[src/rtl/matmul_pkg.sv]
// Shared types and helpers for the sequential matrix multiplier.
// Holds the FSM state enum, size defaults and row-major addressing.
package matmul_pkg;

  localparam int MAX_SIZE_DEF = 10;
  localparam int DATA_W_DEF   = 32;

  typedef enum logic [2:0] {
    IDLE,
    RUN,
    DRAIN,
    WRITE,
    DONE
  } state_t;

  // Row-major address with a fixed pitch, independent of the run's N.
  function automatic int unsigned addr(
    input int unsigned row,
    input int unsigned col,
    input int unsigned pitch = MAX_SIZE_DEF
  );
    return row * pitch + col;
  endfunction

endpackage

[src/rtl/matmul_mac.sv]
// Single multiply-accumulate with a one-cycle tag pipeline.
// Ports: clk, rst_n, in_valid/first (tag of issued pair), a/b, acc.
module matmul_mac #(
  parameter int DATA_W = 32
) (
  input  logic              clk,
  input  logic              rst_n,
  input  logic              in_valid,
  input  logic              first,
  input  logic [DATA_W-1:0] a,
  input  logic [DATA_W-1:0] b,
  output logic [DATA_W-1:0] acc
);

  logic              r_vld;
  logic              r_first;
  logic [DATA_W-1:0] r_acc;
  logic [DATA_W-1:0] w_prod;

  // Operands arrive one cycle after their address, so the
  // tag is delayed by one register to line up with them.
  assign w_prod = a * b;
  assign acc    = r_acc;

  always_ff @(posedge clk or negedge rst_n) begin
    if (!rst_n) begin
      r_vld   <= 1'b0;
      r_first <= 1'b0;
      r_acc   <= '0;
    end else begin
      r_vld   <= in_valid;
      r_first <= first;
      if (r_vld) begin
        r_acc <= r_first ? w_prod : r_acc + w_prod;
      end
    end
  end

endmodule

[src/rtl/matmul_seq_ctrl.sv]
// Sequencer for C = A x B over row-major memories using one MAC.
// Ports: start/matrix_size in, busy/done/err out, A/B read, C write.
module matmul_seq_ctrl
  import matmul_pkg::*;
#(
  parameter int MAX_SIZE = MAX_SIZE_DEF,
  parameter int DATA_W   = DATA_W_DEF,
  parameter int ADDR_W   = $clog2(MAX_SIZE * MAX_SIZE)
) (
  input  logic              clk,
  input  logic              rst_n,
  input  logic              start,
  input  logic [31:0]       matrix_size,
  output logic              busy,
  output logic              done,
  output logic              err,
  output logic [ADDR_W-1:0] a_addr,
  output logic [ADDR_W-1:0] b_addr,
  input  logic [DATA_W-1:0] a_rdata,
  input  logic [DATA_W-1:0] b_rdata,
  output logic              c_we,
  output logic [ADDR_W-1:0] c_addr,
  output logic [DATA_W-1:0] c_wdata
);

  localparam int CNT_W = $clog2(MAX_SIZE + 1);

  state_t           r_state;
  state_t           w_next;
  logic [CNT_W-1:0] r_n;
  logic [CNT_W-1:0] r_i;
  logic [CNT_W-1:0] r_j;
  logic [CNT_W-1:0] r_k;
  logic             r_err;
  logic [CNT_W-1:0] w_n_m1;
  logic             w_legal;
  logic             w_k_last;
  logic             w_j_last;
  logic             w_i_last;
  logic             w_mac_vld;
  logic             w_mac_first;

  assign w_legal  = (matrix_size != 32'd0)
                 && (matrix_size <= 32'(MAX_SIZE));
  assign w_n_m1   = r_n - CNT_W'(1);
  assign w_k_last = (r_k == w_n_m1);
  assign w_j_last = (r_j == w_n_m1);
  assign w_i_last = (r_i == w_n_m1);

  // Counters only move in RUN/WRITE, so addresses hold elsewhere.
  assign a_addr = ADDR_W'(addr(32'(r_i), 32'(r_k), MAX_SIZE));
  assign b_addr = ADDR_W'(addr(32'(r_k), 32'(r_j), MAX_SIZE));
  assign c_addr = ADDR_W'(addr(32'(r_i), 32'(r_j), MAX_SIZE));

  assign w_mac_vld   = (r_state == RUN);
  assign w_mac_first = (r_k == '0);

  matmul_mac #(
    .DATA_W (DATA_W)
  ) u_mac (
    .clk      (clk),
    .rst_n    (rst_n),
    .in_valid (w_mac_vld),
    .first    (w_mac_first),
    .a        (a_rdata),
    .b        (b_rdata),
    .acc      (c_wdata)
  );

  always_ff @(posedge clk or negedge rst_n) begin
    if (!rst_n) begin
      r_state <= IDLE;
    end else begin
      r_state <= w_next;
    end
  end

  always_comb begin
    w_next = r_state;
    busy   = 1'b0;
    done   = 1'b0;
    err    = 1'b0;
    c_we   = 1'b0;
    unique case (r_state)
      IDLE: begin
        if (start) begin
          w_next = w_legal ? RUN : DONE;
        end
      end
      RUN: begin
        busy = 1'b1;
        if (w_k_last) begin
          w_next = DRAIN;
        end
      end
      DRAIN: begin
        busy   = 1'b1;
        w_next = WRITE;
      end
      WRITE: begin
        busy   = 1'b1;
        c_we   = 1'b1;
        w_next = (w_i_last && w_j_last) ? DONE : RUN;
      end
      DONE: begin
        done   = 1'b1;
        err    = r_err;
        w_next = IDLE;
      end
      default: w_next = IDLE;
    endcase
  end

  always_ff @(posedge clk or negedge rst_n) begin
    if (!rst_n) begin
      r_n   <= '0;
      r_i   <= '0;
      r_j   <= '0;
      r_k   <= '0;
      r_err <= 1'b0;
    end else begin
      unique case (r_state)
        IDLE: begin
          if (start) begin
            r_err <= !w_legal;
            if (w_legal) begin
              r_n <= matrix_size[CNT_W-1:0];
              r_i <= '0;
              r_j <= '0;
              r_k <= '0;
            end
          end
        end
        RUN: begin
          if (!w_k_last) begin
            r_k <= r_k + CNT_W'(1);
          end
        end
        WRITE: begin
          // Last element keeps its indices so addresses hold.
          if (!(w_i_last && w_j_last)) begin
            r_k <= '0;
            if (w_j_last) begin
              r_j <= '0;
              r_i <= r_i + CNT_W'(1);
            end else begin
              r_j <= r_j + CNT_W'(1);
            end
          end
        end
        default: ;
      endcase
    end
  end

endmodule
[config.mk]
export PLATFORM = ihp-sg13g2
export DESIGN_NAME = matmul_seq_ctrl
export DESIGN_NICKNAME = d
export VERILOG_FILES = /design/src/rtl/matmul_pkg.sv /design/src/rtl/matmul_mac.sv /design/src/rtl/matmul_seq_ctrl.sv
export SDC_FILE = /design/constraint.sdc
export NUM_CORES = 1
export LEC_CHECK = 0
export BUFFER_PORTS_ARGS = -buffer_cell sg13g2_buf_2
export CELL_PAD_IN_SITES_DETAIL_PLACEMENT = 1
export CELL_PAD_IN_SITES_GLOBAL_PLACEMENT = 1
export CORE_ASPECT_RATIO = 2
export CORE_MARGIN = 20
export CORE_UTILIZATION = 30
export CTS_CLUSTER_SIZE = 8
export DETAILED_ROUTE_END_ITERATION = 6
export GPL_TIMING_DRIVEN = 0
export PLACE_DENSITY = 0.63
export SLEW_MARGIN = 20
export SYNTH_ARGS = -nofsm -noshare
export SYNTH_HDL_FRONTEND = slang
export SYNTH_SLANG_ARGS = --single-unit
[constraint.sdc]
create_clock -name clk -period 10.68 [get_ports clk]
set_input_delay 0.534 -clock clk [delete_from_list [all_inputs] [get_ports clk]]
set_output_delay 0.534 -clock clk [all_outputs]
set_load 0.03 [all_outputs]
* Word-level counts from Yosys, hierarchy flattened
Index checks and enable logic that the tools add are counted.
Storage, ports and cells: logic and storage cells 70, latch bits 0, output and inout port bits 57, RAM bits 0, memories 0, bits of input ports 99, register bits 54, memory bits (read-only) 0
Operators by class: reductions and logical operators 15, multiply operators 3, equal/unequal tests 13, $add $sub $neg 8, div/mod/pow operators 0, order comparisons 1, bitwise gates (word level) 0, mux-type cells 21, shift operators 0
Operators with widths (number):
- $add 32x32->32 | 1
- $le 32x4->1 const B | 1
- $mul 32x32->32 | 1
- $mux 32 | 1
- $mux 4 | 8
- $reduce_bool 32->1 | 1
- $add 7x4->7 | 3
- $pmux 4 s2 | 2
- $add 4x1->4 const B | 3
- $eq 4x4->1 | 3
- $mul 4x3->6 const B | 2
- $mux 3 | 4
- $ne 2x2->1 const B | 6
- $pmux 3 s4 | 1
- $pmux 4 s3 | 1
- $reduce_and 5->1 | 2
- $eq 3x2->1 const B | 2
- $logic_not 4->1 | 1
- $mux 1 | 4
- $reduce_and 2->1 | 2
- $reduce_and 4->1 | 1
- $sub 4x1->4 const B | 1
- $eq 3x1->1 const B | 1
- $eq 3x3->1 const B | 1
- other kinds (7) | 8

* Depth between registers and ports, before layout
Gate-level depths: netlist of the first run.
word-level depth 5, depth in mapped cells 54, gate-level depth less buffers 35

* By module
Synthesis of the first run repeated with hierarchy kept, for this count alone.
Second synthesis, totals: cell total of the unflattened synthesis 4631, area, all modules 49267.5 µm²
By module, submodules not included:
- matmul_mac | times used 1, seq. area each 1665.6 µm², cells each 4350, area each 45677.0 µm²
- matmul_seq_ctrl | times used 1, seq. area each 979.8 µm², cells each 281, area each 3590.5 µm²

* Least setup slack after synthesis of the first run
OpenSTA, ideal clock, no wires.
path type in2reg, from input port b_rdata[2], to register u_mac.r_acc[31] (netlist: u_mac.acc[31]), required time 10.556 ns, stages on the path 50, library setup time 0.124 ns, slack 4.475 ns, data arrival time 6.081 ns, path buffers 15, cells stage by stage buf_4 > nand2_1 > xor2_1 > mux2_1 > a221oi_1 > a221oi_1 > buf_1 > mux2_1 > buf_1 > and2_1 > buf_2 > and3_1 > buf_1 > xnor2_1 > xnor2_1 > and2_1 > buf_2 > a21oi_1 > [... 14 more ...] > nand3_1 > a21oi_2 > o21ai_1 > buf_4 > a221oi_1 > buf_4 > o21ai_1 > buf_2 > nand2_1 > a221oi_1 > or4_1 > buf_2 > nand4_1 > nand3_1 > nor4_2 > nand2b_1 > a221oi_1 > or4_1
Between the ends: cells in the longest elaborated chain, start to end 3
Ends and longest elaborated chain:
- start, declared | line matmul_seq_ctrl.sv:20 | input logic [DATA_W-1:0] b_rdata,
- $mul 32x32->32 (*) | line matmul_mac.sv:22 | assign w_prod = a * b;
- $add 32x32->32 | line matmul_mac.sv:34 | r_acc <= r_first ? w_prod : r_acc + w_prod;
- $mux 32 (*) | line matmul_mac.sv:34
- end signal, assigned | line matmul_mac.sv:34
- end, declared | line matmul_mac.sv:17 | logic [DATA_W-1:0] r_acc;
Mark *: on every way between the ends. The rest lies on a longest branch, timed or not. A chain may end at the register's enable or synchronous reset.

* Final worst setup path of the first run
Same ends and word-level chain as after synthesis.

==> results of run 1 <==
## kinds of logic after synthesis
| family | synth area share |
|---|---|
| AND/OR/NAND/NOR | 0.333 |
| multiplexers | 0.0236 |
| XOR/XNOR | 0.302 |
| flip-flops | 0.0565 |
| AO/OA/AOI/OAI | 0.193 |
| buffers and inverters | 0.0927 |
## per-stage QoR
| step | area (µm²) | worst slack, ns |
|---|---|---|
| floorplan | 46800 | 4.48 |
| global placement | 47800 | 3.20 |
| detailed placement | 49200 | 2.25 |
| CTS | 49600 | 2.41 |
| global route | 49600 | 1.75 |
| finish | 49600 | 2.39 |
## flip-flops by register name (all words and copies together) (netlist names)
| name | count |
|---|---|
| r_err | 1 |
| r_i | 4 |
| r_j | 4 |
| r_k | 4 |
| r_n | 4 |
| r_state | 3 |
| u_mac.acc | 32 |
| u_mac.r_first | 1 |
| u_mac.r_vld | 1 |
## placed cells by master, fill, tap and decap left out, types with 72 or more instances in the layout
| cell type | instances |
|---|---|
| nor2b_1 | 72 |
| nor2_1 | 321 |
| buf_2 | 167 |
| a21o_1 | 96 |
| a21oi_1 | 238 |
| nand2b_1 | 89 |
| buf_1 | 504 |
| nand3_1 | 83 |
| and2_1 | 171 |
| inv_1 | 127 |
| a22oi_1 | 96 |
| xnor2_1 | 748 |
| o21ai_1 | 441 |
| nand2_1 | 836 |
| xor2_1 | 226 |
| or2_1 | 145 |
## metal layers
metal | vias to the layer above | GRT usage | wire length (µm)
Metal4 | 2 | 0.0125 | 11500
Metal1 | 15100 | - | -
Metal3 | 939 | 0.0999 | 43600
Metal5 | - | 0 | 1
Metal2 | 14000 | 0.309 | 95100
## how the worst max path moves through the flow
stage	from	endpoint	slack, ns	depth (start not counted)
after floorplan	b_rdata[2]	u_mac.acc[31]	4.48	50
after global placement	a_rdata[6]	u_mac.acc[31]	3.20	47
after detailed placement	b_rdata[2]	u_mac.acc[31]	2.25	54
after CTS	b_rdata[2]	u_mac.acc[31]	2.41	54
after global routing	b_rdata[2]	u_mac.acc[31]	1.75	53
final	b_rdata[2]	u_mac.acc[31]	2.39	54
## final cells by class
type | count | area [µm²] | share of cell area
sequential | 54 | 2650 | 0.0534
timing repair buffer | 296 | 2340 | 0.0472
clock inverter | 2 | 10.9 | 0.000220
buffer | 417 | 3660 | 0.0738
clock buffer | 9 | 408 | 0.00823
multi-input combinational | 3850 | 39800 | 0.803
inverter | 125 | 680 | 0.0137
## critical path, delay by kind of cell
| kind | cells | cell delay (ns) |
|---|---|---|
| compound gates | 16 | 2.05 |
| simple gates | 12 | 1.93 |
| buf+inv | 19 | 2.70 |
| xor+xnor | 7 | 1.09 |
==> summary.txt, run 1 <==
Slew @ Worst Pin: 0.565 ns
Initial antenna violation count: 0
Flop and latch count out of synthesis: 54
Clk sink count: 54
Final Cycle Share: 0.776
RSZ-0062 raised after global routing: no
Crit Path Category: primary input to register
Worst Hold Class: register to register
Setup slack, reg-to-reg: 4.16 ns
Clk root buf: buf_16
Avg Vias per Cell: 6.31
DR iter-0 viols: 1992
DR DRC count: 0
NumNets Final: 4852
Largest net degree at the start of global routing: 9
Worst Skew: 0.00782 ns
Critical Path Start Type: primary input
Ports: 156
Top cells by area, synth: xnor2_1 23%, nand2_1 13%, o21ai_1 8.5%
Post-Layout Cell Count: 4753
Post-CTS Resized: 0
Critical Path Slowest Stage Cell: or4_1
First-pass GRT wire length: 219000 µm
CTS clk-pin slew, worst paths: 0.03 ns
R2R Path Start: u_mac.acc[0]
Outcome: complete, no violations
GRT Total Usage: 0.0996
HPWL Detailed: 133000 µm
Required @ worst endpoint: 10.72 ns
TritonRoute pass-1 iters: 5
Wire length per cell: 31.6 µm
# diodes: 0
Die X: 319 µm
Remaining global-route overflow: 0
Mapped Nets: 4545
Worst hold path depth: 2
Die area: 191000 µm²
Synth cell types: 34
Fraction of layout cells with a size suffix above 1: 0.0482
Max Cap Viol: 0
Max-fanout violation count: 0
Crit. End Element: register
CP max FO: 8
H-tree Lvls: 3
Vias in the first global route: 27800
IO buf count: 106
Final worst path period need: 8.29 ns
GPL Wtd Cong: 0.485
Setup bufs post-CTS: 0
Ys Warns: 1
Synthesized area: 46800 µm²
Cells after Synth: 4446
Seq/Total Area, Yosys: 0.0565
Well-Tap Cells: 0
CTS tree: done
Critical path arrival: 8.33 ns
Vias: 30000
Synthesis-to-finish area growth: 5.89%
R2r worst-path depth: 48
Yosys top cell by area: xnor2_1
Slew headroom: 0.775
Final setup fails: 0
Initial Utilization: 0.302
Max-slew violation count: 0
Fillers: 12500
Top FF cell, synth: dfrbpq_1
Antenna viol nets, final: 0
Post-synth top area share: 0.232
Max incr delay on CP: 0.26 ns
Setup TNS: 0 ns
TritonCTS Buffers: 9
Final Hold Fails: 0
Core area: 155000 µm²
Synth top cells by count: 836 x nand2_1, 748 x xnor2_1, 441 x o21ai_1
Hold EP: r_err
Clk buf depth: 2
Chip Height: 599 µm
Hold Buf Count CTS: 0
Reg2reg end: u_mac.acc[31]
Mean post-synth cell area: 10.5 µm²
Hold Startpoint: r_err
Most common cell in the netlist: nand2_1
Post-layout util: 0.320
Min Hold Slack: 0.292 ns
Dpl cells: 4742
Rows: 147
Fmax: 121 MHz
Clock Latency Late Sink: 0.17 ns
Routed WL: 150000 µm
Power of run 1 is left out: the tool's default activity adds up to more than one toggle a clock period on the data nets, which glitch-free logic cannot reach.
==> inputs of run 2 (changes only) <==
clock period = 8.4 ns   (was 10.68 ns; I/O delays follow)
==> summary.txt, run 2 (synthesis results as in run 1) <==
Slew headroom: 0.783 (+0.00858)
Initial antenna violation count: 0 (unchanged)
Outcome: complete, no violations
CTS clk-pin slew, worst paths: 0.03 ns (about the same)
H-tree Lvls: 3 (unchanged)
IO buf count: 106 (unchanged)
Rows: 147 (unchanged)
Critical path's most frequent cell: o21ai_1
Hold EP: r_err
RSZ-0062 raised after global routing: no
Clk buf depth: 2 (unchanged)
Dpl cells: 4742 (unchanged)
Post-Layout Cell Count: 4762 (+0.19%)
Vias in the first global route: 27800 (unchanged)
Max Cap Viol: 0 (unchanged)
Storage cell area: 2650 µm² (unchanged)
Initial Utilization: 0.302 (unchanged)
Reg2reg end: u_mac.acc[31]
Setup TNS: 0 ns (unchanged)
DR DRC count: 0 (unchanged)
Final setup fails: 0 (unchanged)
Max-slew violation count: 0 (unchanged)
NumNets Final: 4861 (+0.19%)
Max reg flops: 32 (unchanged)
Area of the multi-input gates: 39800 µm² (about the same)
Commonest non-fill, non-tap cell in the layout: nand2_1
Largest net degree at the start of global routing: 9 (unchanged)
Slew @ Worst Pin: 0.543 ns (-0.0215 ns)
Critical Path Slowest Stage Cell: nand4_1
Worst Skew: 0.00790 ns (+0.0000747 ns)
Chip Height: 599 µm (unchanged)
Antenna viol nets, final: 0 (unchanged)
Commonest cells after routing, fill and taps aside: 836 x nand2_1, 748 x xnor2_1, 505 x buf_1
Vias: 30100 (+0.16%)
Metal2 WL: 95300 µm (+0.16%)
First-pass GRT wire length: 219000 µm (unchanged)
Worst Hold Class: register to register
Final Cycle Share: 0.941
R2r worst-path depth: 48 (unchanged)
# diodes: 0 (unchanged)
CTS tree: done
Wire length per cell: 31.6 µm (about the same)
GRT Total Usage: 0.0996 (unchanged)
Well-Tap Cells: 0 (unchanged)
Fraction of layout cells with a size suffix above 1: 0.0500 (+0.00180)
Clk sink count: 54 (unchanged)
Clk root buf: buf_16
Worst hold path depth: 2 (unchanged)
Fmax: 126 MHz
Synthesis-to-finish area growth: 6.08%
Clock Latency Late Sink: 0.17 ns (about the same)
CP max FO: 8 (unchanged)
Routed WL: 150000 µm (+0.14%)
Required @ worst endpoint: 8.44 ns (-2.28 ns)
Setup slack, reg-to-reg: 1.85 ns (-2.31 ns)
Final Hold Fails: 0 (unchanged)
Metal4 wire len: 11400 µm (-0.77%)
TritonCTS Buffers: 9 (unchanged)
GPL Wtd Cong: 0.485 (unchanged)
Hold Startpoint: r_err
Die X: 319 µm (unchanged)
Remaining global-route overflow: 0 (unchanged)
Max-fanout violation count: 0 (unchanged)
Critical path arrival: 7.95 ns (-0.38 ns)
Ports: 156 (unchanged)
R2R Path Start: u_mac.acc[0]
Core area: 155000 µm² (unchanged)
WL Metal3: 43800 µm (+0.35%)
HPWL Detailed: 133000 µm (unchanged)
DR iter-0 viols: 2039 (+2.4%)
Final worst path period need: 7.91 ns
Crit. End Element: register
Avg Vias per Cell: 6.31 (about the same)
Die area: 191000 µm² (unchanged)
Critical Path Start Type: primary input
Max incr delay on CP: 0.26 ns (about the same)
TritonRoute pass-1 iters: 5 (unchanged)
Fillers: 12500 (+0.048%)
Crit Path Category: primary input to register
==> run 2: cell types whose count changed in the layout (fill, tap and decap cells not counted) <==
| cell | delta |
|---|---|
| buf_2 | +8 |
| a21oi_2 | +1 |
| buf_1 | +1 |
| a21oi_1 | -1 |
==> run 2: final cells by class <==
| class | count | share of cell area |
|---|---|---|
| clock inverters | 2 | 0.000219 |
| repair buffers | 305 | 0.0487 |
| clock buffers | 9 | 0.00822 |
| inverters | 125 | 0.0137 |
| flip-flops and latches | 54 | 0.0533 |
| multi-input cells | 3850 | 0.802 |
| plain buffers | 417 | 0.0737 |
==> run 2: worst max-delay path by stage <==
stage | startpoint | end | slack (ns) | cells past startpoint
6_report | b_rdata[3] | u_mac.acc[31] | 0.49 | 54
2_1_floorplan | b_rdata[2] | u_mac.acc[31] | 2.31 | 50
3_3_place_gp | a_rdata[6] | u_mac.acc[31] | 1.03 | 47
5_1_grt | b_rdata[2] | u_mac.acc[31] | 0.004 | 55
4_1_cts | b_rdata[2] | u_mac.acc[31] | 0.25 | 54
3_5_place_dp | b_rdata[2] | u_mac.acc[31] | 0.08 | 54
==> run 2: worst max-delay path, delay by kind of cell <==
kind,cells,cell delay (ns)
AO/OA/AOI/OAI,17,2.11
buffers and inverters,19,2.67
AND/OR/NAND/NOR,11,1.77
XOR/XNOR,7,0.96
==> run 2: per-layer routing <==
layer	global-route usage	vias up	share of wire
Metal1	-	15100	-
Metal2	0.309	14000	0.63
Metal3	0.0999	974	0.29
Metal5	0	-	0
Metal4	0.0125	0	0.076
==> run 2: per-stage QoR <==
step	worst slack [ns]	util	hold WS, ns	instance area, µm²
2_1_floorplan	2.31	-	0.261	46800
3_3_place_gp	1.03	0.308	0.280	47800
3_5_place_dp	0.0809	0.317	0.290	49200
4_1_cts	0.247	0.320	0.298	49600
5_1_grt	0.00423	0.321	0.320	49700
6_report	0.491	0.321	0.294	49700
==> run 2: what timing repair did <==
item | CTS | global route
setup endpoints to repair | 0 | 3
gates resized for setup | 0 | 5
setup buffers | 0 | 9
hold buffers | 0 | 0
Power of run 2 is left out for the same reason.
==> inputs of run 3 (changes only) <==
RECOVER_POWER = 50   (was not set)
==> summary.txt, run 3 (synthesis results as in run 1) <==
Outcome: complete, no violations
GRT Total Usage: 0.0996 (unchanged)
Crit Path Category: primary input to register
CTS tree: done
IO buf count: 106 (unchanged)
Critical path's most frequent cell: o21ai_1
Vias in the first global route: 27800 (unchanged)
Clock Latency Late Sink: 0.17 ns (about the same)
Max incr delay on CP: 0.25 ns (about the same)
Setup slack, reg-to-reg: 1.86 ns (about the same)
GPL Wtd Cong: 0.485 (unchanged)
Final setup fails: 0 (unchanged)
Critical path arrival: 7.92 ns (-0.03 ns)
Initial Utilization: 0.302 (unchanged)
Initial antenna violation count: 0 (unchanged)
Crit. End Element: register
Fmax: 127 MHz (+0.35%)
Largest net degree at the start of global routing: 9 (unchanged)
Final worst path period need: 7.88 ns (-0.0274 ns)
Storage cell area: 2650 µm² (unchanged)
CP max FO: 8 (unchanged)
R2R Path Start: u_mac.acc[0]
Required @ worst endpoint: 8.44 ns (about the same)
CTS clk-pin slew, worst paths: 0.03 ns (about the same)
Hold Buf Count CTS: 0 (unchanged)
Die X: 319 µm (unchanged)
Ports: 156 (unchanged)
Final Hold Fails: 0 (unchanged)
DR DRC count: 0 (unchanged)
Worst Skew: 0.00752 ns (-0.000374 ns)
TritonRoute pass-1 iters: 5 (unchanged)
NumNets Final: 4861 (unchanged)
Vias: 30100 (+0.070%)
RSZ-0062 raised after global routing: no
TritonCTS Buffers: 9 (unchanged)
Slew headroom: 0.788 (+0.00473)
Critical Path Slowest Stage Cell: or4_1
DR iter-0 viols: 2047 (+0.39%)
Max Cap Viol: 0 (unchanged)
Reg2reg end: u_mac.acc[31]
Max reg flops: 32 (unchanged)
Avg Vias per Cell: 6.32 (about the same)
Clk buf depth: 2 (unchanged)
# diodes: 0 (unchanged)
Max-fanout violation count: 0 (unchanged)
Max-slew violation count: 0 (unchanged)
Antenna viol nets, final: 0 (unchanged)
Fraction of layout cells with a size suffix above 1: 0.0424 (-0.00756)
Remaining global-route overflow: 0 (unchanged)
R2r worst-path depth: 48 (unchanged)
Hold Startpoint: r_err
First-pass GRT wire length: 219000 µm (unchanged)
Commonest non-fill, non-tap cell in the layout: nand2_1
Synthesis-to-finish area growth: 5.94%
Wire length per cell: 31.6 µm (about the same)
Setup TNS: 0 ns (unchanged)
Well-Tap Cells: 0 (unchanged)
Routed WL: 150000 µm (about the same)
Clk sink count: 54 (unchanged)
Clk root buf: buf_16
Rows: 147 (unchanged)
Area of the multi-input gates: 39800 µm² (unchanged)
Fillers: 12500 (+0.072%)
Core area: 155000 µm² (unchanged)
Hold EP: r_err
Commonest cells after routing, fill and taps aside: 836 x nand2_1, 748 x xnor2_1, 541 x buf_1
HPWL Detailed: 133000 µm (unchanged)
Worst Hold Class: register to register
Chip Height: 599 µm (unchanged)
Die area: 191000 µm² (unchanged)
Critical Path Start Type: primary input
H-tree Lvls: 3 (unchanged)
Slew @ Worst Pin: 0.531 ns (-0.0119 ns)
Final Cycle Share: 0.938 (-0.00326)
Worst hold path depth: 2 (unchanged)
## run 3: critical path, delay by kind of cell
kind                   cells  cell delay, ns
AND/OR/NAND/NOR           11            1.73
buffers and inverters     19            2.67
AO/OA/AOI/OAI             17            2.11
XOR/XNOR                   7            0.97
## run 3: worst max-delay path by stage
stage / cells after the start / slack [ns] / to / start
finish: 54 / 0.52 / u_mac.acc[31] / b_rdata[3]
detailed placement: 54 / 0.08 / u_mac.acc[31] / b_rdata[2]
floorplan: 50 / 2.31 / u_mac.acc[31] / b_rdata[2]
global placement: 47 / 1.03 / u_mac.acc[31] / a_rdata[6]
global route: 55 / 0.004 / u_mac.acc[31] / b_rdata[2]
CTS: 54 / 0.25 / u_mac.acc[31] / b_rdata[2]
## run 3: stage by stage
step	hold slack (ns)	std cells	instance area (µm²)	setup WS, ns	util
floorplan	0.261	4446	46800	2.31	-
global route	0.320	4762	49600	0.00425	0.320
finish	0.295	4762	49600	0.519	0.320
CTS	0.298	4753	49600	0.247	0.320
detailed placement	0.290	4742	49200	0.0809	0.317
global placement	0.280	4552	47800	1.03	0.308
## run 3: cell type report
class / count / area share
Sequential cell: 54 / 0.0533
Inverter: 125 / 0.0137
Timing Repair Buffer: 305 / 0.0475
Clock inverter: 2 / 0.000219
Buffer: 417 / 0.0738
Multi-Input combinational cell: 3850 / 0.803
Clock buffer: 9 / 0.00823
## run 3: timing repair
item / CTS / global route
setup buffers: 0 / 9
resized for setup: 0 / 5
endpoints found under the setup margin: 0 / 3
## run 3: metal layers
layer   wire [µm]  part of all wire  up-vias  track usage
Metal5          3          0.000020        -            0
Metal4      11000             0.073        4       0.0125
Metal3      43600              0.29      923       0.0999
Metal2      95700              0.64    14100        0.309
Metal1          -                 -    15100            -
Power of run 3 is left out for the same reason.
